Note: the PDK is modified. The flow below ran on IHP SG13G2 with a modified .lib file, in which the cells' delays, pin capacitances and power were randomly rescaled. The results are therefore not those of the original IHP SG13G2. The other PDK files (.lef, .gds, wire RC) are unchanged.

File: src/rtl/morse_char_assembler_pkg.sv
// ============================================================================
// Module      : morse_pkg
// Description : Shared types and constants for the Morse character assembler:
//               FSM state enum, symbol encoding, default character length
//               and the character record type.
// Revision    : 1.0 - initial release
// ============================================================================
`default_nettype none

package morse_pkg;

  // Maximum number of symbols a single character may carry
  localparam int MORSE_MAX_SYM = 5;

  // Symbol encoding inside a character code
  localparam logic SYM_DOT  = 1'b0;
  localparam logic SYM_DASH = 1'b1;

  // Assembler FSM states
  typedef enum logic [1:0] {
    ST_IDLE    = 2'd0,
    ST_COLLECT = 2'd1,
    ST_ERR     = 2'd2
  } state_e;

  // Completed character record at the default character length
  typedef struct packed {
    logic [MORSE_MAX_SYM-1:0] code;
    logic [2:0]               len;
    logic                     space;
  } char_t;

endpackage

`default_nettype wire

File: src/rtl/morse_char_assembler_if.sv
// ============================================================================
// Module      : morse_char_assembler_if
// Description : Valid/ready character channel between the assembler and the
//               downstream lookup/display stage.
// Revision    : 1.0 - initial release
// ============================================================================
`default_nettype none

interface morse_char_assembler_if
  import morse_pkg::*;
#(
  parameter int MAX_SYM = MORSE_MAX_SYM,
  parameter int LEN_W   = 3
);

  logic               out_valid;
  logic               out_ready;
  logic [MAX_SYM-1:0] out_code;
  logic [LEN_W-1:0]   out_len;
  logic               out_space;

  // Producer side: the assembler drives the character and samples ready
  modport master (
    output out_valid,
    output out_code,
    output out_len,
    output out_space,
    input  out_ready
  );

  // Consumer side
  modport slave (
    input  out_valid,
    input  out_code,
    input  out_len,
    input  out_space,
    output out_ready
  );

endinterface

`default_nettype wire

File: src/rtl/morse_char_assembler_slot.sv
// ============================================================================
// Module      : morse_char_slot
// Description : One-entry valid/ready holding register for completed Morse
//               characters. Accepts a load when empty or when the current
//               entry is being popped in the same cycle; otherwise reports the
//               incoming character as dropped.
// Revision    : 1.0 - initial release
// ============================================================================
`default_nettype none

module morse_char_slot
  import morse_pkg::*;
#(
  parameter int MAX_SYM = MORSE_MAX_SYM,
  parameter int LEN_W   = 3
) (
  input  logic               clk,
  input  logic               reset_n,
  input  logic               load_req,
  input  logic [MAX_SYM-1:0] load_code,
  input  logic [LEN_W-1:0]   load_len,
  input  logic               load_space,
  output logic               drop,
  morse_char_assembler_if.master ch
);

  logic               valid_q, valid_d;
  logic [MAX_SYM-1:0] code_q, code_d;
  logic [LEN_W-1:0]   len_q, len_d;
  logic               space_q, space_d;
  logic               load;

  // Load/pop/drop decisions; a pop and a reload may share one cycle
  always_comb begin
    load    = load_req && (!valid_q || ch.out_ready);
    drop    = load_req && valid_q && !ch.out_ready;
    valid_d = valid_q;
    code_d  = code_q;
    len_d   = len_q;
    space_d = space_q;
    if (load) begin
      valid_d = 1'b1;
      code_d  = load_code;
      len_d   = load_len;
      space_d = load_space;
    end else if (valid_q && ch.out_ready) begin
      // Pop: data fields keep their last value
      valid_d = 1'b0;
    end
  end

  // Holding register state
  always_ff @(posedge clk or negedge reset_n) begin
    if (!reset_n) begin
      valid_q <= 1'b0;
      code_q  <= '0;
      len_q   <= '0;
      space_q <= 1'b0;
    end else begin
      valid_q <= valid_d;
      code_q  <= code_d;
      len_q   <= len_d;
      space_q <= space_d;
    end
  end

  assign ch.out_valid = valid_q;
  assign ch.out_code  = code_q;
  assign ch.out_len   = len_q;
  assign ch.out_space = space_q;

endmodule

`default_nettype wire

File: src/rtl/morse_char_assembler.sv
// ============================================================================
// Module      : morse_char_assembler
// Description : Accumulates dot/dash pulses from the Morse decoder into a
//               character code, closes characters on letter/word gaps and
//               hands them to a one-entry valid/ready holding register.
//               Sticky flags report over-long characters and drops.
// Revision    : 1.0 - initial release
// ============================================================================
`default_nettype none

module morse_char_assembler
  import morse_pkg::*;
#(
  parameter int MAX_SYM = MORSE_MAX_SYM,
  parameter int LEN_W   = 3
) (
  input  logic clk,
  input  logic reset_n,
  input  logic dot,
  input  logic dash,
  input  logic lg,
  input  logic wg,
  input  logic err_clr,
  output logic overflow,
  output logic too_long,
  morse_char_assembler_if.master out_if
);

  localparam logic [1:0] S_IDLE    = 2'(ST_IDLE);
  localparam logic [1:0] S_COLLECT = 2'(ST_COLLECT);
  localparam logic [1:0] S_ERR     = 2'(ST_ERR);

  logic [1:0]         state_q, state_d;
  logic [MAX_SYM-1:0] code_q, code_d;
  logic [LEN_W-1:0]   len_q, len_d;
  logic               too_long_q, too_long_d;
  logic               overflow_q, overflow_d;

  logic               emit;
  logic [MAX_SYM-1:0] emit_code;
  logic [LEN_W-1:0]   emit_len;
  logic               emit_space;
  logic               too_long_set;
  logic               sym;
  logic               drop;

  // FSM and accumulator; priority wg > lg > dash > dot
  always_comb begin
    state_d      = state_q;
    code_d       = code_q;
    len_d        = len_q;
    emit         = 1'b0;
    emit_code    = code_q;
    emit_len     = len_q;
    emit_space   = 1'b0;
    too_long_set = 1'b0;
    sym          = dash ? SYM_DASH : SYM_DOT;

    case (state_q)
      S_IDLE: begin
        if (wg) begin
          // Word gap with no pending symbols: space-only token
          emit       = 1'b1;
          emit_code  = '0;
          emit_len   = '0;
          emit_space = 1'b1;
        end else if (lg) begin
          // Letter gap without a character carries no information
          state_d = S_IDLE;
        end else if (dot || dash) begin
          code_d    = '0;
          code_d[0] = sym;
          len_d     = LEN_W'(1);
          state_d   = S_COLLECT;
        end
      end

      S_COLLECT: begin
        if (wg || lg) begin
          emit       = 1'b1;
          emit_code  = code_q;
          emit_len   = len_q;
          emit_space = wg;
          code_d     = '0;
          len_d      = '0;
          state_d    = S_IDLE;
        end else if (dot || dash) begin
          if (len_q < LEN_W'(MAX_SYM)) begin
            for (int i = 0; i < MAX_SYM; i++) begin
              if (len_q == LEN_W'(i)) code_d[i] = sym;
            end
            len_d = len_q + LEN_W'(1);
          end else begin
            // Character too long: discard it and swallow symbols until a gap
            too_long_set = 1'b1;
            code_d       = '0;
            len_d        = '0;
            state_d      = S_ERR;
          end
        end
      end

      S_ERR: begin
        // Any gap ends the discarded character; its word space is lost
        if (wg || lg) state_d = S_IDLE;
      end

      default: begin
        code_d  = '0;
        len_d   = '0;
        state_d = S_IDLE;
      end
    endcase
  end

  // Sticky error flags; a set in the same cycle as a clear wins
  always_comb begin
    too_long_d = (too_long_q && !err_clr) || too_long_set;
    overflow_d = (overflow_q && !err_clr) || drop;
  end

  // FSM, accumulator and flag registers
  always_ff @(posedge clk or negedge reset_n) begin
    if (!reset_n) begin
      state_q    <= S_IDLE;
      code_q     <= '0;
      len_q      <= '0;
      too_long_q <= 1'b0;
      overflow_q <= 1'b0;
    end else begin
      state_q    <= state_d;
      code_q     <= code_d;
      len_q      <= len_d;
      too_long_q <= too_long_d;
      overflow_q <= overflow_d;
    end
  end

  morse_char_slot #(
    .MAX_SYM (MAX_SYM),
    .LEN_W   (LEN_W)
  ) u_slot (
    .clk        (clk),
    .reset_n    (reset_n),
    .load_req   (emit),
    .load_code  (emit_code),
    .load_len   (emit_len),
    .load_space (emit_space),
    .drop       (drop),
    .ch         (out_if)
  );

  assign overflow = overflow_q;
  assign too_long = too_long_q;

endmodule

`default_nettype wire

File: src/flat_wrapper.sv
// flat-port wrapper written by rule: the top's interface ports become plain ports
module morse_char_assembler_flat import morse_pkg::*;
#(
  parameter int MAX_SYM = MORSE_MAX_SYM,
  parameter int LEN_W   = 3
)
  (clk, reset_n, dot, dash, lg, wg, err_clr, overflow, too_long, out_if_out_valid, out_if_out_code, out_if_out_len, out_if_out_space, out_if_out_ready);
  morse_char_assembler_if #(.MAX_SYM(MAX_SYM), .LEN_W(LEN_W)) out_if_i ();
  input  logic clk;
  input  logic reset_n;
  input  logic dot;
  input  logic dash;
  input  logic lg;
  input  logic wg;
  input  logic err_clr;
  output logic overflow;
  output logic too_long;
  output wire logic [$bits(out_if_i.out_valid)-1:0] out_if_out_valid;
  output wire logic [$bits(out_if_i.out_code)-1:0] out_if_out_code;
  output wire logic [$bits(out_if_i.out_len)-1:0] out_if_out_len;
  output wire logic [$bits(out_if_i.out_space)-1:0] out_if_out_space;
  input wire logic [$bits(out_if_i.out_ready)-1:0] out_if_out_ready;
  assign out_if_out_valid = out_if_i.out_valid;
  assign out_if_out_code = out_if_i.out_code;
  assign out_if_out_len = out_if_i.out_len;
  assign out_if_out_space = out_if_i.out_space;
  assign out_if_i.out_ready = out_if_out_ready;
  morse_char_assembler #(.MAX_SYM(MAX_SYM), .LEN_W(LEN_W)) u_core (.clk(clk), .reset_n(reset_n), .dot(dot), .dash(dash), .lg(lg), .wg(wg), .err_clr(err_clr), .overflow(overflow), .too_long(too_long), .out_if(out_if_i));
endmodule
File: config.mk
export PLATFORM = ihp-sg13g2
export DESIGN_NAME = morse_char_assembler_flat
export DESIGN_NICKNAME = d
export VERILOG_FILES = /design/src/rtl/morse_char_assembler_pkg.sv /design/src/rtl/morse_char_assembler_if.sv /design/src/rtl/morse_char_assembler_slot.sv /design/src/rtl/morse_char_assembler.sv /design/src/flat_wrapper.sv
export SDC_FILE = /design/constraint.sdc
export NUM_CORES = 1
export LEC_CHECK = 0
export BUFFER_PORTS_ARGS = -buffer_cell sg13g2_buf_2
export CORE_AREA = 30 30 93 96
export CTS_BUF_LIST = sg13g2_buf_4
export DETAILED_ROUTE_END_ITERATION = 16
export DIE_AREA = 0 0 123 126
export LIB_FILES = /design/modified/sg13g2_stdcell_typ_1p20V_25C.lib
export PLACE_DENSITY_LB_ADDON = 0.1
export SLEW_MARGIN = 20
export SYNTH_ARGS = -nofsm -noshare
export SYNTH_HDL_FRONTEND = slang
export SYNTH_HIERARCHICAL = 1
export SYNTH_SLANG_ARGS = --single-unit
File: constraint.sdc
create_clock -name clk -period 1.05 [get_ports clk]
set_input_delay 0.1575 -clock clk [delete_from_list [all_inputs] [get_ports clk]]
set_output_delay 0.1575 -clock clk [all_outputs]
set_load 0.02 [all_outputs]
File: ihp-sg13g2_excerpts/config.mk
# From ihp-sg13g2/config.mk (excerpt)
# A value set with ?= is a default, which the design's own settings replace.
export DONT_USE_CELLS += \
sg13g2_lgcp_1 \
sg13g2_sighold \
sg13g2_slgcp_1 \
sg13g2_dfrbp_2
export MIN_ROUTING_LAYER    ?= Metal2
export MAX_ROUTING_LAYER    ?= Metal5
File: ihp-sg13g2_excerpts/tech.lef
# From ihp-sg13g2/lef/sg13g2_tech.lef (excerpt)
LAYER Metal2
  TYPE ROUTING ;
  DIRECTION VERTICAL ;
  PITCH 0.48 ;
  WIDTH 0.20 ;
END Metal2
LAYER Metal3
  TYPE ROUTING ;
  DIRECTION HORIZONTAL ;
  PITCH 0.42 ;
  WIDTH 0.20 ;
END Metal3
LAYER Metal4
  TYPE ROUTING ;
  DIRECTION VERTICAL ;
  PITCH 0.48 ;
  WIDTH 0.20 ;
END Metal4
LAYER Metal5
  TYPE ROUTING ;
  DIRECTION HORIZONTAL ;
  PITCH 0.42 ;
  WIDTH 0.20 ;
END Metal5
# From ihp-sg13g2/lef/sg13g2_stdcell.lef (excerpt)
SITE CoreSite
  CLASS CORE ;
  SIZE 0.48 BY 3.78 ;
END CoreSite
File: ihp-sg13g2_excerpts/setRC.tcl
# From ihp-sg13g2/setRC.tcl (excerpt)
# Resistance in kohm and capacitance in pF, per um of wire. Final timing uses extracted values instead.
set_layer_rc -layer Metal2 -resistance 2.53519E-03 -capacitance 1.69121E-04
set_layer_rc -layer Metal3 -resistance 1.54329E-03 -capacitance 1.82832E-04
set_layer_rc -layer Metal4 -resistance 6.31424E-04 -capacitance 1.66454E-04
set_layer_rc -layer Metal5 -resistance 6.84051E-04 -capacitance 8.57431E-05
set_wire_rc -signal -resistance 2.07259E-03 -capacitance 1.73072E-04
set_wire_rc -clock -resistance 2.48603E-03 -capacitance 1.44812E-04
File: ihp-sg13g2_excerpts/modified/cells.lib
/* modified .lib: these are not the original PDK's values */
/* An excerpt, not the whole library; the values are the modified ones that the flow read. It holds,
   for a selection of cell families, the type with the most instances after synthesis of run 1. It
   also covers part of the worst setup path after layout of run 1. Some of that path's arcs have
   their delay table, with only the index points near the path's slews and loads. Where several
   tables fit an arc's edges, the slowest sets its delay; tables that set no delay on this path are
   left out. The other tables are samples, cut to their first index points. Everything else is left
   out. */
/* /design/modified/sg13g2_stdcell_typ_1p20V_25C.lib (modified) */
library (sg13g2_stdcell_typ_1p20V_25C) {
  delay_model : table_lookup;
  capacitive_load_unit (1,pf);
  leakage_power_unit : "1pW";
  time_unit : "1ns";
  voltage_unit : "1V";
  nom_voltage : 1.2;
  power_lut_template (POWER_7x7ds1) {
    variable_1 : input_transition_time;
    variable_2 : total_output_net_capacitance;
  }
  lu_table_template (TIMING_DELAY_7x7ds1) {
    variable_1 : input_net_transition;
    variable_2 : total_output_net_capacitance;
  }
  power_lut_template (passive_POWER_7x1ds1) {
    variable_1 : input_transition_time;
  }
  cell (sg13g2_a21oi_1) {
    area : 9.072;
    cell_leakage_power : 154.544;
    pin (Y) {
      direction : "output";
      function : "!((A1*A2)+B1)";
      max_capacitance : 0.3;
      timing () {
        related_pin : "A1";
        timing_sense : negative_unate;
        timing_type : combinational;
        cell_rise (TIMING_DELAY_7x7ds1) {
          index_1 ("0.0186, 0.0966");
          index_2 ("0.001, 0.0234");
          values ( \
            "0.0422192, 0.160833", \
            "0.065383, 0.190046" \
          );
        }
      }
    }
    pin (A1) {
      direction : "input";
      capacitance : 0.00364684;
    }
    pin (A2) {
      direction : "input";
      capacitance : 0.00368988;
    }
    pin (B1) {
      direction : "input";
      capacitance : 0.00348273;
    }
  }
  cell (sg13g2_and2_1) {
    area : 9.072;
    cell_leakage_power : 174.765;
    pin (X) {
      direction : "output";
      function : "(A*B)";
      max_capacitance : 0.3;
      timing () {
        related_pin : "A";
        timing_sense : positive_unate;
        timing_type : combinational;
        cell_rise (TIMING_DELAY_7x7ds1) {
          index_1 ("0.0186, 0.0966, 0.174");
          index_2 ("0.001, 0.0234, 0.039");
          values ( \
            "0.0404415, 0.0824, 0.109059", \
            "0.0600772, 0.102629, 0.129242", \
            "0.0729627, 0.116019, 0.142769" \
          );
        }
      }
    }
    pin (A) {
      direction : "input";
      capacitance : 0.00284767;
    }
    pin (B) {
      direction : "input";
      capacitance : 0.00284045;
    }
  }
  cell (sg13g2_buf_1) {
    area : 7.2576;
    cell_leakage_power : 88.2536;
    pin (X) {
      direction : "output";
      function : "A";
      max_capacitance : 0.3;
      timing () {
        related_pin : "A";
        timing_sense : positive_unate;
        timing_type : combinational;
        cell_rise (TIMING_DELAY_7x7ds1) {
          index_1 ("0.0186, 0.0966, 0.174");
          index_2 ("0.001, 0.0234, 0.039");
          values ( \
            "0.0412517, 0.0957114, 0.13188", \
            "0.0688687, 0.123859, 0.160086", \
            "0.086144, 0.141747, 0.177905" \
          );
        }
      }
    }
    pin (A) {
      direction : "input";
      capacitance : 0.0026708;
    }
  }
  cell (sg13g2_dfrbpq_1) {
    area : 48.9888;
    cell_leakage_power : 439.044;
    pin (Q) {
      direction : "output";
      function : "IQ";
      max_capacitance : 0.3;
      timing () {
        related_pin : "CLK";
        timing_sense : non_unate;
        timing_type : rising_edge;
        cell_fall (TIMING_DELAY_7x7ds1) {
          index_1 ("0.0186, 0.0966");
          index_2 ("0.001, 0.0234, 0.039");
          values ( \
            "0.115714, 0.156838, 0.182798", \
            "0.143921, 0.18514, 0.211202" \
          );
        }
      }
    }
    pin (CLK) {
      direction : "input";
      capacitance : 0.00301895;
      internal_power () {
        rise_power (passive_POWER_7x1ds1) {
          index_1 ("0.0186, 0.0966, 0.174");
          values ( \
            "0.00784323, 0.00756895, 0.0075877" \
          );
        }
      }
    }
    pin (D) {
      direction : "input";
      capacitance : 0.00154739;
    }
    pin (RESET_B) {
      direction : "input";
      capacitance : 0.00554446;
    }
    ff (IQ,IQN) {
      clear : "RESET_B'";
      clocked_on : "CLK";
      next_state : "D";
    }
  }
  cell (sg13g2_inv_1) {
    area : 5.4432;
    cell_leakage_power : 50.4026;
    pin (Y) {
      direction : "output";
      function : "!(A)";
      max_capacitance : 0.3;
      timing () {
        related_pin : "A";
        timing_sense : negative_unate;
        timing_type : combinational;
        cell_rise (TIMING_DELAY_7x7ds1) {
          index_1 ("0.0186, 0.0966");
          index_2 ("0.001, 0.0234");
          values ( \
            "0.0121332, 0.0500892", \
            "0.0235017, 0.0751536" \
          );
        }
      }
    }
    pin (A) {
      direction : "input";
      capacitance : 0.00358431;
    }
  }
  cell (sg13g2_mux2_1) {
    area : 18.144;
    cell_leakage_power : 197.071;
    pin (X) {
      direction : "output";
      function : "(!S*A0)+(S*A1)";
      max_capacitance : 0.3;
      timing () {
        related_pin : "A0";
        timing_sense : positive_unate;
        timing_type : combinational;
        cell_rise (TIMING_DELAY_7x7ds1) {
          index_1 ("0.0186, 0.0966, 0.174");
          index_2 ("0.001, 0.0234, 0.039");
          values ( \
            "0.0451022, 0.0854183, 0.11076", \
            "0.0653764, 0.105882, 0.131279", \
            "0.0791729, 0.120189, 0.145667" \
          );
        }
      }
      internal_power () {
        related_pin : "S";
        rise_power (POWER_7x7ds1) {
          index_1 ("0.0186, 0.0966, 0.174");
          index_2 ("0.001, 0.0234");
          values ( \
            "0.00571837, 0.00595814", \
            "0.00566082, 0.00588844", \
            "0.00564116, 0.00582418" \
          );
        }
      }
    }
    pin (A0) {
      direction : "input";
      capacitance : 0.00342008;
    }
    pin (A1) {
      direction : "input";
      capacitance : 0.00354807;
    }
    pin (S) {
      direction : "input";
      capacitance : 0.00621188;
    }
  }
  cell (sg13g2_nand2_1) {
    area : 7.2576;
    cell_leakage_power : 64.184;
    pin (Y) {
      direction : "output";
      function : "!(A*B)";
      max_capacitance : 0.3;
    }
    pin (A) {
      direction : "input";
      capacitance : 0.00378057;
    }
    pin (B) {
      direction : "input";
      capacitance : 0.00390134;
    }
  }
  cell (sg13g2_nand4_1) {
    area : 10.8864;
    pin (Y) {
      direction : "output";
      function : "!(A*B*C*D)";
      max_capacitance : 0.3;
      timing () {
        related_pin : "D";
        timing_sense : negative_unate;
        timing_type : combinational;
        cell_fall (TIMING_DELAY_7x7ds1) {
          index_1 ("0.0966, 0.174, 0.3294");
          index_2 ("0.001, 0.0234");
          values ( \
            "0.107706, 0.287085", \
            "0.125235, 0.310302", \
            "0.150965, 0.350475" \
          );
        }
      }
    }
    pin (A) {
      direction : "input";
      capacitance : 0.00376105;
    }
    pin (B) {
      direction : "input";
      capacitance : 0.00394355;
    }
    pin (C) {
      direction : "input";
      capacitance : 0.00396808;
    }
    pin (D) {
      direction : "input";
      capacitance : 0.00392914;
    }
  }
  cell (sg13g2_nor2b_1) {
    area : 9.072;
    cell_leakage_power : 194.084;
    pin (Y) {
      direction : "output";
      function : "!(A+!B_N)";
      max_capacitance : 0.3;
      timing () {
        related_pin : "A";
        timing_sense : negative_unate;
        timing_type : combinational;
        cell_rise (TIMING_DELAY_7x7ds1) {
          index_1 ("0.0186, 0.0966");
          index_2 ("0.001, 0.0234");
          values ( \
            "0.0204868, 0.097491", \
            "0.0337874, 0.117949" \
          );
        }
      }
    }
    pin (A) {
      direction : "input";
      capacitance : 0.00356665;
    }
    pin (B_N) {
      direction : "input";
      capacitance : 0.00276443;
    }
  }
  cell (sg13g2_o21ai_1) {
    area : 9.072;
    cell_leakage_power : 148.169;
    pin (Y) {
      direction : "output";
      function : "!((A1+A2)*B1)";
      max_capacitance : 0.3;
      timing () {
        related_pin : "A1";
        timing_sense : negative_unate;
        timing_type : combinational;
        cell_rise (TIMING_DELAY_7x7ds1) {
          index_1 ("0.0186, 0.0966");
          index_2 ("0.001, 0.0234");
          values ( \
            "0.0715204, 0.239281", \
            "0.102023, 0.273954" \
          );
        }
      }
      timing () {
        related_pin : "B1";
        timing_sense : negative_unate;
        timing_type : combinational;
        when : "(!A1 * A2)";
        cell_rise (TIMING_DELAY_7x7ds1) {
          index_1 ("0.0186, 0.0966, 0.174");
          index_2 ("0.001, 0.0234, 0.039");
          values ( \
            "0.0280461, 0.111133, 0.167082", \
            "0.0534914, 0.157564, 0.214729", \
            "0.0668882, 0.196292, 0.258139" \
          );
        }
      }
      internal_power () {
        related_pin : "B1";
        rise_power (POWER_7x7ds1) {
          index_1 ("0.0186, 0.0966, 0.174");
          index_2 ("0.001, 0.0234");
          values ( \
            "0.00131187, 0.00170969", \
            "0.00119306, 0.00152686", \
            "0.00130792, 0.0014148" \
          );
        }
      }
    }
    pin (A1) {
      direction : "input";
      capacitance : 0.00360756;
    }
    pin (A2) {
      direction : "input";
      capacitance : 0.00357444;
    }
    pin (B1) {
      direction : "input";
      capacitance : 0.0034343;
    }
  }
  cell (sg13g2_or2_1) {
    area : 9.072;
    cell_leakage_power : 93.0649;
    pin (X) {
      direction : "output";
      function : "(A+B)";
      max_capacitance : 0.3;
      timing () {
        related_pin : "A";
        timing_sense : positive_unate;
        timing_type : combinational;
        cell_fall (TIMING_DELAY_7x7ds1) {
          index_1 ("0.174, 0.3294");
          index_2 ("0.001, 0.0234, 0.039");
          values ( \
            "0.111224, 0.163603, 0.191946", \
            "0.134421, 0.189466, 0.218233" \
          );
        }
      }
    }
    pin (A) {
      direction : "input";
      capacitance : 0.00278969;
    }
    pin (B) {
      direction : "input";
      capacitance : 0.00259575;
    }
  }
}
(results with the modified .lib)
; ---- After elaboration in Yosys (flattened, before gate mapping)
; Cells that the tools add are included.
[word_totals]
elab_cells = 101
ff_bits = 22
inputBits = 8
output_inout_bits = 12
[classes]
n_reduce_logical = 24
n_eq_ne = 18
n_mux = 43
n_addsub = 1
n_bitwise = 1
n_lt_le_gt_ge = 1
[ops]
columns = op, n
row1 = $mux 5, 8
row2 = $reduce_and 6->1, 5
row3 = $mux 3, 8
row4 = $ne 4x3->1 const B, 5
row5 = $mux 1, 15
row6 = $pmux 5 s3, 1
row7 = $mux 2, 7
row8 = $reduce_and 5->1, 2
row9 = $pmux 3 s3, 1
row10 = $eq 3x2->1 const B, 2
row11 = $logic_and 1x1->1, 6
row12 = $ne 3x2->1 const B, 2
row13 = $pmux 2 s3, 1
row14 = $logic_or 1x1->1, 5
row15 = $ne 2x1->1 const B, 2
row16 = $ne 2x2->1 const B, 2
row17 = $pmux 1 s2, 2
row18 = $add 3x1->3 const B, 1
row19 = $eq 3x1->1 const B, 1
row20 = $eq 3x3->1 const B, 1
row21 = $logic_not 1->1, 3
row22 = $logic_not 3->1, 1
row23 = $lt 3x3->1 const B, 1
row24 = $ne 3x1->1 const B, 1
row25 = other kinds (5), 5

; ---- Depth between registers and ports, before layout
; Gate-level depths: netlist of run 1.
[logic_depth]
ltp_word = 6
ltp_mapped = 6
depth_no_buf = 5

; ---- Modules after synthesis
; The synthesis of run 1 kept the hierarchy.
[modules_own_cells]
columns = mod, seq_area_each_um2, instances, cells_each, area_per_inst_um2
row1 = morse_char_assembler, 587.9, 1, 84, 1268.3
row2 = morse_char_slot, 489.9, 1, 24, 698.5

; ---- Worst setup path after synthesis of run 1
; No wires, ideal clock.
[synth_timing]
path_kind = register to register
start = register u_core.len_q[0]
end = register u_core.code_q[0]
setup_slack_ns = 0.163
arrival_ns = 0.799
setup_ns = 0.088
synth_period_minus_slack_ns = 0.887
required_ns = 0.962
stages_incl_launch_ff = 5
path_buffers = 0
cell_sequence = dfrbpq_1 o21ai_1 nand3_1 o21ai_1 mux2_1
[synth_between]
elab_chain_len = 5
word_cells_on_any_way = 8
classes_between = order compare: 1 / eq/ne: 1 / mux: 4 / reduce/logical: 2
[synth_lines]
columns = element, line
row1 = from (decl), morse_char_assembler.sv:35  ; logic [LEN_W-1:0] len_q, len_d;
row2 = from (signal assigned), morse_char_assembler.sv:133  ; len_q <= len_d;
row3 = $lt 3x3->1, morse_char_assembler.sv:88  ; if (len_q < LEN_W'(MAX_SYM)) begin
row4 = $mux 5, morse_char_assembler.sv:88
row5 = $mux 5, morse_char_assembler.sv:87  ; end else if (dot || dash) begin
row6 = $mux 5, morse_char_assembler.sv:79  ; if (wg || lg) begin
row7 = $pmux 5 s3, morse_char_assembler.sv:59  ; case (state_q)
row8 = to (signal assigned), morse_char_assembler.sv:132  ; code_q <= code_d;
row9 = to (decl), morse_char_assembler.sv:34  ; logic [MAX_SYM-1:0] code_q, code_d;
; Parallel ways exist; a longest one is shown, timed or not. The select of a mux whose other input is x is not followed.
; A chain may end at the register's enable or synchronous reset.

; ---- Final worst setup path of run 1
[layout_timing]
start = register u_core.len_q[0]
end = register u_core.code_q[1]
; Same word-level chain as after synthesis.

; ---- Use of the excerpt's cells after synthesis of run 1
[synth_cells_by_type]
columns = cell, n, area_um2
row1 = dfrbpq_1, 22, 1077.8
row2 = mux2_1, 13, 235.9
row3 = o21ai_1, 10, 90.7
row4 = a21oi_1, 9, 81.6
row5 = nor2b_1, 9, 81.6
row6 = inv_1, 7, 38.1
row7 = or2_1, 5, 45.4
row8 = nand2_1, 3, 21.8
row9 = and2_1, 2, 18.1
row10 = buf_1, 2, 14.5
row11 = nand4_1, 1, 10.9
row12 = other types (12), 25, 250.4
row13 = total, 108, 1966.8

; ---- Cell delays on the worst setup path of the routed design of run 1
; With extracted wires. A load is pins plus wire; the timer also models wire resistance, so a delay can differ from the table's value at that load.
[layout_launch]
path_kind = register to register
launch_clock_arrival_ns = 0.1596
[layout_path_arcs]
columns = cell, arc, edge_in_out, wire_delay_in_ns, in_slew_ns, load_pF, cell_delay_ns, out_arrival_ns
row1 = dfrbpq_1, CLK->Q, rise->fall, 0.0000, 0.0388, 0.0079, 0.1357, 0.2953
row2 = o21ai_1, A1->Y, fall->rise, 0.0001, 0.0250, 0.0209, 0.2229, 0.5183
row3 = nand4_1, D->Y, rise->fall, 0.0004, 0.2484, 0.0213, 0.3114, 0.8301
row4 = or2_1, A->X, fall->fall, 0.0004, 0.2665, 0.0040, 0.1324, 0.9629
row5 = o21ai_1, B1->Y, fall->rise, 0.0000, 0.0278, 0.0023, 0.0360, 0.9990
[layout_capture]
arrival_ns = 0.9990
required_ns = 1.1139
setup_slack_ns = 0.1149

(results with the modified .lib)
==> results.toml, run 1 <==
[outcome]
status = "finished, final reports clean"

[clocking]
post-cts-setup-buffers = 0
cts_hold_buf = 0
clock_path_buffers = 2
cts_tree = "built"
root_buffer = "buf_4"
cts.sinks = 22
htree_num_levels = 2
clock_latency_ns = 0.16
cts_resized = 0
cts.clk_slew.worst_paths_ns = 0.04
numCtsBuffers = 5

[grt]
grt_usage_pct = 3.26
grt_pass1_vias = 832
grt_max_degree = 9
grt_overflow_total = 0
grt_first_pass_wirelength_um = 5460
antenna_found_initial = 0

[power_and_ir_drop]
combPwrFrac_pct = 14.1
power_density_nw_per_um2 = 614
seqPwrFrac_pct = 63.2
swShare_pct = 25.3
p_clk_share_pct = 22.8
internal_power_uw = 1030
power_switching_uw = 350
p_leak_uw = 0.150
max-vdd-ir-drop_v = 0.00329

[critical_path]
cp_cell_sequence = "o21ai_1 > nand4_1 > or2_1 > o21ai_1"
arrival_ns = 1.00
crit_required_ns = 1.11
startpoint_type = "flop"
critPathMaxFanout = 4
r2r-end = "u_core/code_q[1]$_DFFE_PN0P_"
crit_slowest_cell = "nand4_1"
path_class = "flop to flop"
r2r-start = "u_core/len_q[0]$_DFFE_PN0P_"
rrSetupSlack_ns = 0.11
max_stage_delay_ns = 0.31
end_kind = "flop"
reg2reg_depth = 4
crit_top_cell = "o21ai_1"

[min_path]
min_from = "lg"
hold_path_depth = 2
worstHoldEndpoint = "u_core/state_q[1]$_DFFE_PN0P_"
hp-class = "primary input to flop"

[timing]
fin_crit_sh_pct = 89.1
relSlewSlack_pct = 89.4
setup_viol = 0
fmax_mhz = 1070
holdWs_ns = 0.105
finClkSkew_ns = 0.00170
rsz0062_at_grt = "no"
worst_slew_pin_slew_ns = 0.266
min_period_ns = 0.935
setup-tns-final_ns = 0
finalHoldViolCount = 0
drv_slew = 0
drv_fanout = 0

[final_layout]
synthToLayoutAreaGrowth_pct = 14.8
drive_above_1_share_pct = 19.4
antennaDiodeCount = 0
fin_area_um2 = 2260
finalNonFillerCells = 139
postLayoutCoreUtil_pct = 56.3
nNetsFinal = 147

[synth]
yosysWarnings = 5
synth-compound-area-share_pct = 11.3
synth_area_um2 = 1970
postSynthCellCount = 108
ys_ff_latch = 22
synthXorXnorAreaFrac_pct = 0
synth-simple-area-share_pct = 18.7
synth_comb_area_leader = "simple AND/OR/NAND/NOR gates"
synthMuxAreaShare_pct = 12.0
yosysUniqueCellTypes = 23
yosysSeqAreaShare_pct = 54.8
syn_area_per_cell_um2 = 18.2
syn-num-nets = 116

[route]
drc = 0
vias_per_cell = 5.94
route.metal4.wl_um = 61
drtPass1Iterations = 4
drtIter0Drc = 57
wl_per_cell_um = 24.9
num_vias = 826
antenna_left = 0
wl_metal3_um = 1550
drt_wl_total_um = 3470
drt-metal2-wl_um = 1850

[floorplanning]
core_um2 = 4010
die_x_um = 123
tapCellCount = 0
start_util_pct = 49.0
die_area_um2 = 15500
fp.dieH_um = 126
core.rowCount = 17
io_pins = 20

[place]
dpl-instance-area_um2 = 2170
gp_congestion = 0.487
dp_cells = 132
io_buffers = 19
hpwlAfterDp_um = 2720

[run]
maxCapViolCount = 0
[final cells by class]
class                           instances  area [µm²]
Clock buffer                            5        72.6
Clock inverter                          2        10.9
Fill cell                             224        1750
Inverter                                7        38.1
Multi-Input combinational cell         76         827
Sequential cell                        22        1080
Timing Repair Buffer                   27         230
[cells in the mapped netlist, drive strengths merged]
cell type | instances | area, µm²
nor3 | 4 | 43.5
nor4 | 1 | 10.9
o21ai | 10 | 90.7
nor2 | 9 | 65.3
nand2 | 4 | 32.7
nand4 | 1 | 10.9
inv | 7 | 38.1
or2 | 5 | 45.4
a21oi | 9 | 81.6
nand3 | 1 | 9.07
buf | 3 | 23.6
mux2 | 13 | 236
dfrbpq | 22 | 1080
nor2b | 9 | 81.6
nand2b | 2 | 23.6
and4 | 1 | 14.5
a21o | 4 | 50.8
and2 | 2 | 18.1
nand3b | 1 | 12.7
[per-stage QoR]
step	power [µW]	setup WS (ns)
4_1_cts	1400	0.107
3_3_place_gp	1080	0.125
2_1_floorplan	1010	0.163
3_5_place_dp	1080	0.0980
6_report	1390	0.115
5_1_grt	1460	0.00912
[sequential cells by signal, indices dropped and copies added (netlist names)]
name,count
u_core/code_q,5
u_core/u_slot/ch.out_code,5
u_core/len_q,3
u_core/u_slot/ch.out_len,3
u_core/state_q,2
u_core/overflow,1
u_core/too_long,1
u_core/u_slot/ch.out_space,1
u_core/u_slot/ch.out_valid,1
[placed cells by master (no fill, tap or decap), drive strengths merged]
| cell type | count |
|---|---|
| a21o | 4 |
| a21oi | 9 |
| and2 | 2 |
| and4 | 1 |
| buf | 32 |
| dfrbpq | 22 |
| inv | 9 |
| mux2 | 13 |
| nand2 | 4 |
| nand2b | 2 |
| nand3 | 1 |
| nand3b | 1 |
| nand4 | 1 |
| nor2 | 9 |
| nor2b | 9 |
| nor3 | 4 |
| nor4 | 1 |
| o21ai | 10 |
| or2 | 5 |
[critical path, delay by kind of cell, from the launching register on]
kind	cells	cell delay, ns
flops	1	0.14
simple gates	2	0.44
compound gates	2	0.26
[routing by layer]
layer | vias up | GRT usage [%] | share of wire (%)
Metal3 | 11 | 5.20 | 45
Metal2 | 366 | 8.22 | 53
Metal1 | 449 | - | -
Metal5 | - | 0 | 0
Metal4 | 0 | 0 | 1.8
[worst max-delay path by stage]
stage | from | endpoint | slack (ns)
2_1_floorplan | u_core/len_q[0]$_DFFE_PN0P_ | u_core/code_q[0]$_DFFE_PN0P_ | 0.16
3_3_place_gp | wg | u_core/code_q[4]$_DFFE_PN0P_ | 0.12
3_5_place_dp | wg | u_core/code_q[4]$_DFFE_PN0P_ | 0.1
4_1_cts | u_core/len_q[0]$_DFFE_PN0P_ | u_core/code_q[1]$_DFFE_PN0P_ | 0.11
5_1_grt | u_core/len_q[0]$_DFFE_PN0P_ | u_core/code_q[1]$_DFFE_PN0P_ | 0.009
6_report | u_core/len_q[0]$_DFFE_PN0P_ | u_core/code_q[1]$_DFFE_PN0P_ | 0.11
[logic make-up (layout without fill, tap and decap cells)]
kind of cell / Yosys count / after routing
simple gates: 40 / 40
compound gates: 23 / 23
flops: 22 / 22
buf+inv: 10 / 41
mux: 13 / 13
[power groups by stage]
stage	logic, µW	clock network (µW)	registers [µW]
final	195	315	875
after global routing	216	367	881
after detailed placement	197	0	885
after global placement	197	0	883
after floorplan	103	0	906
after CTS	198	326	876
No activity file was read; power rests on OpenSTA's default activity.
==> run 2, diff against run 1 <==
--- a/config.mk
+++ b/config.mk
@@ -5,11 +5,11 @@
 export SDC_FILE = /design/constraint.sdc
 export NUM_CORES = 1
 export LEC_CHECK = 0
-export BUFFER_PORTS_ARGS = -buffer_cell sg13g2_buf_2
 export CORE_AREA = 30 30 93 96
 export CTS_BUF_LIST = sg13g2_buf_4
 export DETAILED_ROUTE_END_ITERATION = 16
 export DIE_AREA = 0 0 123 126
+export DONT_BUFFER_PORTS = 1
 export LIB_FILES = /design/modified/sg13g2_stdcell_typ_1p20V_25C.lib
 export PLACE_DENSITY_LB_ADDON = 0.1
 export SLEW_MARGIN = 20
(results with the modified .lib)
==> run 2 against run 1 <==
Effect of this change:
- clock-buffer cell count unchanged
- flip-flop and latch count did not move
- global-route usage fell by 0.23 points
- fmax shrank 1.4%
- first-iteration DRC count fell by 44%
- hold slack worse by 0.069 ns
- clock power decreased by 4%
- non-clock buffer count shrank 21
- critical path type unchanged
==> results.toml, run 2 (synthesis results as in run 1) <==
[final_layout]
antennaDiodeCount = 0
drive_above_1_share_pct = 7.63
fin_area_um2 = 2070
final_common_cell = "dfrbpq_1"
nNetsFinal = 126
postLayoutCoreUtil_pct = 51.7
layout_common_cells = "dfrbpq_1 (22), mux2_1 (13), o21ai_1 (10)"
synthToLayoutAreaGrowth_pct = 5.35
fill_cells = 232

[route]
drtPass1Iterations = 4
num_vias = 761
vias_per_cell = 6.45
wl_metal3_um = 1520
route.metal4.wl_um = 30
drtIter0Drc = 32
drt-metal2-wl_um = 1630
antenna_left = 0
drt_wl_total_um = 3190
drc = 0
wl_per_cell_um = 27.0

[floorplanning]
core_um2 = 4010
core.rowCount = 17
fp.dieH_um = 126
die_area_um2 = 15500
tapCellCount = 0
die_x_um = 123
io_pins = 20
start_util_pct = 49.0

[grt]
use_metal4_pct = 0
grt_first_pass_wirelength_um = 5040
busiest_layer = "Metal2"
metal3_usage_pct = 5.11
metal2_usage_pct = 7.26
grt_overflow_total = 0
grt_max_degree = 23
grt_usage_pct = 3.03
antenna_found_initial = 0
grt_pass1_vias = 831

[timing]
min_period_ns = 0.948
drv_fanout = 0
relSlewSlack_pct = 90.7
rsz0062_at_grt = "no"
drv_slew = 0
finalHoldViolCount = 0
setup-tns-final_ns = 0
worst_slew_pin_slew_ns = 0.233
finClkSkew_ns = 0.00277
setup_viol = 0
fin_crit_sh_pct = 90.3
fmax_mhz = 1050
fin_ws_ns = 0.102

[power_and_ir_drop]
p_clk_share_pct = 22.7
p_leak_uw = 0.164
internal_power_uw = 1020
power_density_nw_per_um2 = 643
power_switching_uw = 313
seqPwrFrac_pct = 67.8
swShare_pct = 23.5
combPwrFrac_pct = 9.5
max-vdd-ir-drop_v = 0.00331

[critical_path]
path_class = "flop to flop"
critPathMaxFanout = 8
arrival_ns = 1.03
end_kind = "flop"
crit_required_ns = 1.13
startpoint_type = "flop"

[clocking]
htree_num_levels = 2
clock_latency_ns = 0.16
cts.sinks = 22
cts.clk_slew.worst_paths_ns = 0.04
post-cts-setup-buffers = 0
cts_tree = "built"
clock_path_buffers = 2
cts_hold_buf = 0
numCtsBuffers = 5
root_buffer = "buf_4"
cts_resized = 0

[min_path]
hp-class = "primary input to flop"

[run]
maxCapViolCount = 0

[place]
gp_congestion = 0.480
io_buffers = 0
dpl-instance-area_um2 = 1990
pre_cts_ws_ns = 0.137
hpwlAfterDp_um = 2430

[outcome]
status = "finished, final reports clean"
## run 2: routing by layer
metal | up-vias | part of all wire, %
Metal1 | 404 | -
Metal3 | 9 | 48
Metal2 | 348 | 51
Metal5 | - | 0
Metal4 | 0 | 0.94
## run 2: area by class of cell
type	instances	area, µm²	area share, %
Sequential cell	22	1080	52.0
Multi-Input combinational cell	76	827	39.9
Clock buffer	5	72.6	3.50
Timing Repair Buffer	6	45.4	2.19
Inverter	7	38.1	1.84
Clock inverter	2	10.9	0.525
## run 2: path summary, 6_finish.rpt
check	slack, ns	to	startpoint	cells past startpoint
min in group asynchronous	0.07	u_core/too_long$_DFF_PN0_	reset_n	0
max in group asynchronous	0.96	u_core/u_slot/ch.out_len[0]$_DFFE_PN0P_	reset_n	0
setup reg to reg	0.10	u_core/code_q[0]$_DFFE_PN0P_	u_core/len_q[1]$_DFFE_PN0P_	4
hold reg to reg	0.22	u_core/code_q[0]$_DFFE_PN0P_	u_core/code_q[0]$_DFFE_PN0P_	1
hold / removal	0.04	u_core/state_q[1]$_DFFE_PN0P_	lg	1
setup / recovery	0.10	u_core/code_q[0]$_DFFE_PN0P_	u_core/len_q[1]$_DFFE_PN0P_	4
## run 2: critical path, stage by stage (launching register included)
cell and delay (ns):
dfrbpq_1 0.18, o21ai_1 0.23, nand3_1 0.19, o21ai_1 0.16, mux2_1 0.11
## run 2: through the flow
step	std cells	total power [µW]	hold WS, ns
floorplan	108	1010	0.196
global placement	111	1040	0.199
detailed placement	111	1040	0.200
CTS	118	1350	0.0266
global route	118	1410	0.0210
finish	118	1330	0.0361
## run 2: power by group through the flow
stage               Clock, µW  Combinational (µW)  Sequential [µW]
finish                    303                 127              903
global route              353                 142              912
CTS                       319                 127              908
detailed placement          0                 126              917
global placement            0                 127              916
floorplan                   0                 103              906
==> run 3, diff against run 2 <==
--- a/config.mk
+++ b/config.mk
@@ -12,6 +12,7 @@
 export DONT_BUFFER_PORTS = 1
 export LIB_FILES = /design/modified/sg13g2_stdcell_typ_1p20V_25C.lib
 export PLACE_DENSITY_LB_ADDON = 0.1
+export SETUP_SLACK_MARGIN = 0.15
 export SLEW_MARGIN = 20
 export SYNTH_ARGS = -nofsm -noshare
 export SYNTH_HDL_FRONTEND = slang
(results with the modified .lib)
==> run 3 against run 2 <==
Effect of this change:
- sequential share of layout area shrank 0.81 points
- global-route usage about the same
- total power grew 0.30%
- setup slack improved by 0.070 ns
==> results.toml, run 3 (synthesis results as in run 1) <==
[power_and_ir_drop]
p_clk_share_pct = 22.8
power_density_nw_per_um2 = 634
p_leak_uw = 0.160
swShare_pct = 23.6
combPwrFrac_pct = 9.6
power_switching_uw = 316
internal_power_uw = 1020
seqPwrFrac_pct = 67.6
max-vdd-ir-drop_v = 0.00329

[floorplanning]
start_util_pct = 49.0
tapCellCount = 0
die_area_um2 = 15500
core_um2 = 4010
die_x_um = 123
fp.dieH_um = 126
io_pins = 20
core.rowCount = 17

[critical_path]
cp_cell_sequence = "o21ai_1 > buf_1 > buf_1 > buf_1 > and4_1 > o21ai_1 > o21ai_1"
end_kind = "flop"
arrival_ns = 0.94
path_class = "flop to flop"
critPathMaxFanout = 8
cpLargestDelayFamily = "compound AO/OA/AOI/OAI gates"
startpoint_type = "flop"
critPathBufInv = 3
crit_required_ns = 1.11
crit_slowest_cell = "o21ai_1"
max_stage_delay_ns = 0.19

[grt]
grt_overflow_total = 0
grt_usage_pct = 3.04
grt_first_pass_wirelength_um = 5070
grt_pass1_vias = 835
antenna_found_initial = 0
grt_max_degree = 23

[run]
maxCapViolCount = 0

[final_layout]
fill_cells = 232
layout_common_cells = "dfrbpq_1 (21), mux2_1 (13), o21ai_1 (10)"
synthToLayoutAreaGrowth_pct = 7.20
drive_above_1_share_pct = 9.84
nNetsFinal = 130
final_common_cell = "dfrbpq_1"
antennaDiodeCount = 0

[timing]
finalHoldViolCount = 0
fin_crit_sh_pct = 83.6
setup_viol = 0
rsz0062_at_grt = "no"
setup-tns-final_ns = 0
drv_fanout = 0
min_period_ns = 0.878
fin_ws_ns = 0.172
relSlewSlack_pct = 92.2
finClkSkew_ns = 0.00296
drv_slew = 0
fmax_mhz = 1140
worst_slew_pin_slew_ns = 0.196

[route]
vias_per_cell = 6.43
antenna_left = 0
highest_layer = "Metal4"
drt_wl_total_um = 3230
drtIter0Drc = 40
wl_per_cell_um = 26.5
drc = 0
drt-metal2-wl_um = 1630
route.metal4.wl_um = 36
num_vias = 784
drtPass1Iterations = 4
wl_metal3_um = 1560

[clocking]
cts.clk_slew.worst_paths_ns = 0.04
htree_num_levels = 2
cts_tree = "built"
clock_path_buffers = 2
cts_hold_buf = 0
cts.sinks = 22
root_buffer = "buf_4"
numCtsBuffers = 5
clock_latency_ns = 0.16

[min_path]
hp-class = "primary input to flop"

[place]
gp_congestion = 0.480
pre_cts_ws_ns = 0.137
hpwlAfterDp_um = 2430
io_buffers = 0

[outcome]
status = "finished, final reports clean"
## run 3: changes by cell type in the layout (fill, tap and decap cells not counted)
cell,before,now
buf_1,5,8
buf_2,1,2
dfrbpq_1,22,21
dfrbpq_2,0,1
nand2_1,3,2
nand2_2,1,2
## run 3: power groups by stage
stage	Sequential, µW	Combinational (µW)	Clock [µW]
2_1_floorplan	906	103	0
3_3_place_gp	916	127	0
3_5_place_dp	917	126	0
4_1_cts	908	127	319
5_1_grt	913	143	353
6_report	904	128	304
## run 3: timing repair
action / in CTS / in global routing
resized for setup: 0 / 2
endpoints found under the setup margin: 3 / 5
pin swaps: 1 / 3
setup buffers: 1 / 3
## run 3: worst paths after layout
| kind | from | end | slack (ns) | cells after the start |
|---|---|---|---|---|
| min in group asynchronous | reset_n | u_core/too_long$_DFF_PN0_ | 0.07 | 0 |
| min reg2reg | u_core/code_q[0]$_DFFE_PN0P_ | u_core/code_q[0]$_DFFE_PN0P_ | 0.22 | 1 |
| min | lg | u_core/state_q[1]$_DFFE_PN0P_ | 0.04 | 1 |
| max | u_core/len_q[1]$_DFFE_PN0P_ | u_core/code_q[3]$_DFFE_PN0P_ | 0.17 | 7 |
| max reg2reg | u_core/len_q[1]$_DFFE_PN0P_ | u_core/code_q[3]$_DFFE_PN0P_ | 0.17 | 7 |
| max in group asynchronous | reset_n | u_core/u_slot/ch.out_code[1]$_DFFE_PN0P_ | 0.96 | 0 |
## run 3: final cells by class
| type | instances | area (µm²) | share of cell area, % |
|---|---|---|---|
| Inverter | 7 | 38.1 | 1.81 |
| Clock buffer | 5 | 72.6 | 3.44 |
| Timing Repair Buffer | 10 | 76.2 | 3.61 |
| Multi-Input combinational cell | 76 | 831 | 39.4 |
| Clock inverter | 2 | 10.9 | 0.516 |
| Sequential cell | 22 | 1080 | 51.2 |
## run 3: per-stage QoR
| step | power [µW] | utilization, % | instances | instance area (µm²) | hold WS [ns] |
|---|---|---|---|---|---|
| floorplan | 1010 | - | 108 | 1970 | 0.196 |
| global placement | 1040 | 49.6 | 111 | 1990 | 0.199 |
| detailed placement | 1040 | 49.6 | 111 | 1990 | 0.200 |
| CTS | 1350 | 51.9 | 119 | 2080 | 0.0266 |
| global route | 1410 | 52.6 | 122 | 2110 | 0.0210 |
| finish | 1340 | 52.6 | 122 | 2110 | 0.0353 |
## run 3: routing by layer
layer   GRT usage, %  vias up
Metal5             0        -
Metal4             0        0
Metal3          5.11        6
Metal2          7.32      365
Metal1             -      413
## run 3: worst reg2reg max path: stages (launching register included)
cell      delay (ns)
dfrbpq_2        0.16
o21ai_1         0.19
buf_1           0.10
buf_1           0.06
buf_1           0.07
and4_1          0.10
o21ai_1         0.06
o21ai_1         0.04
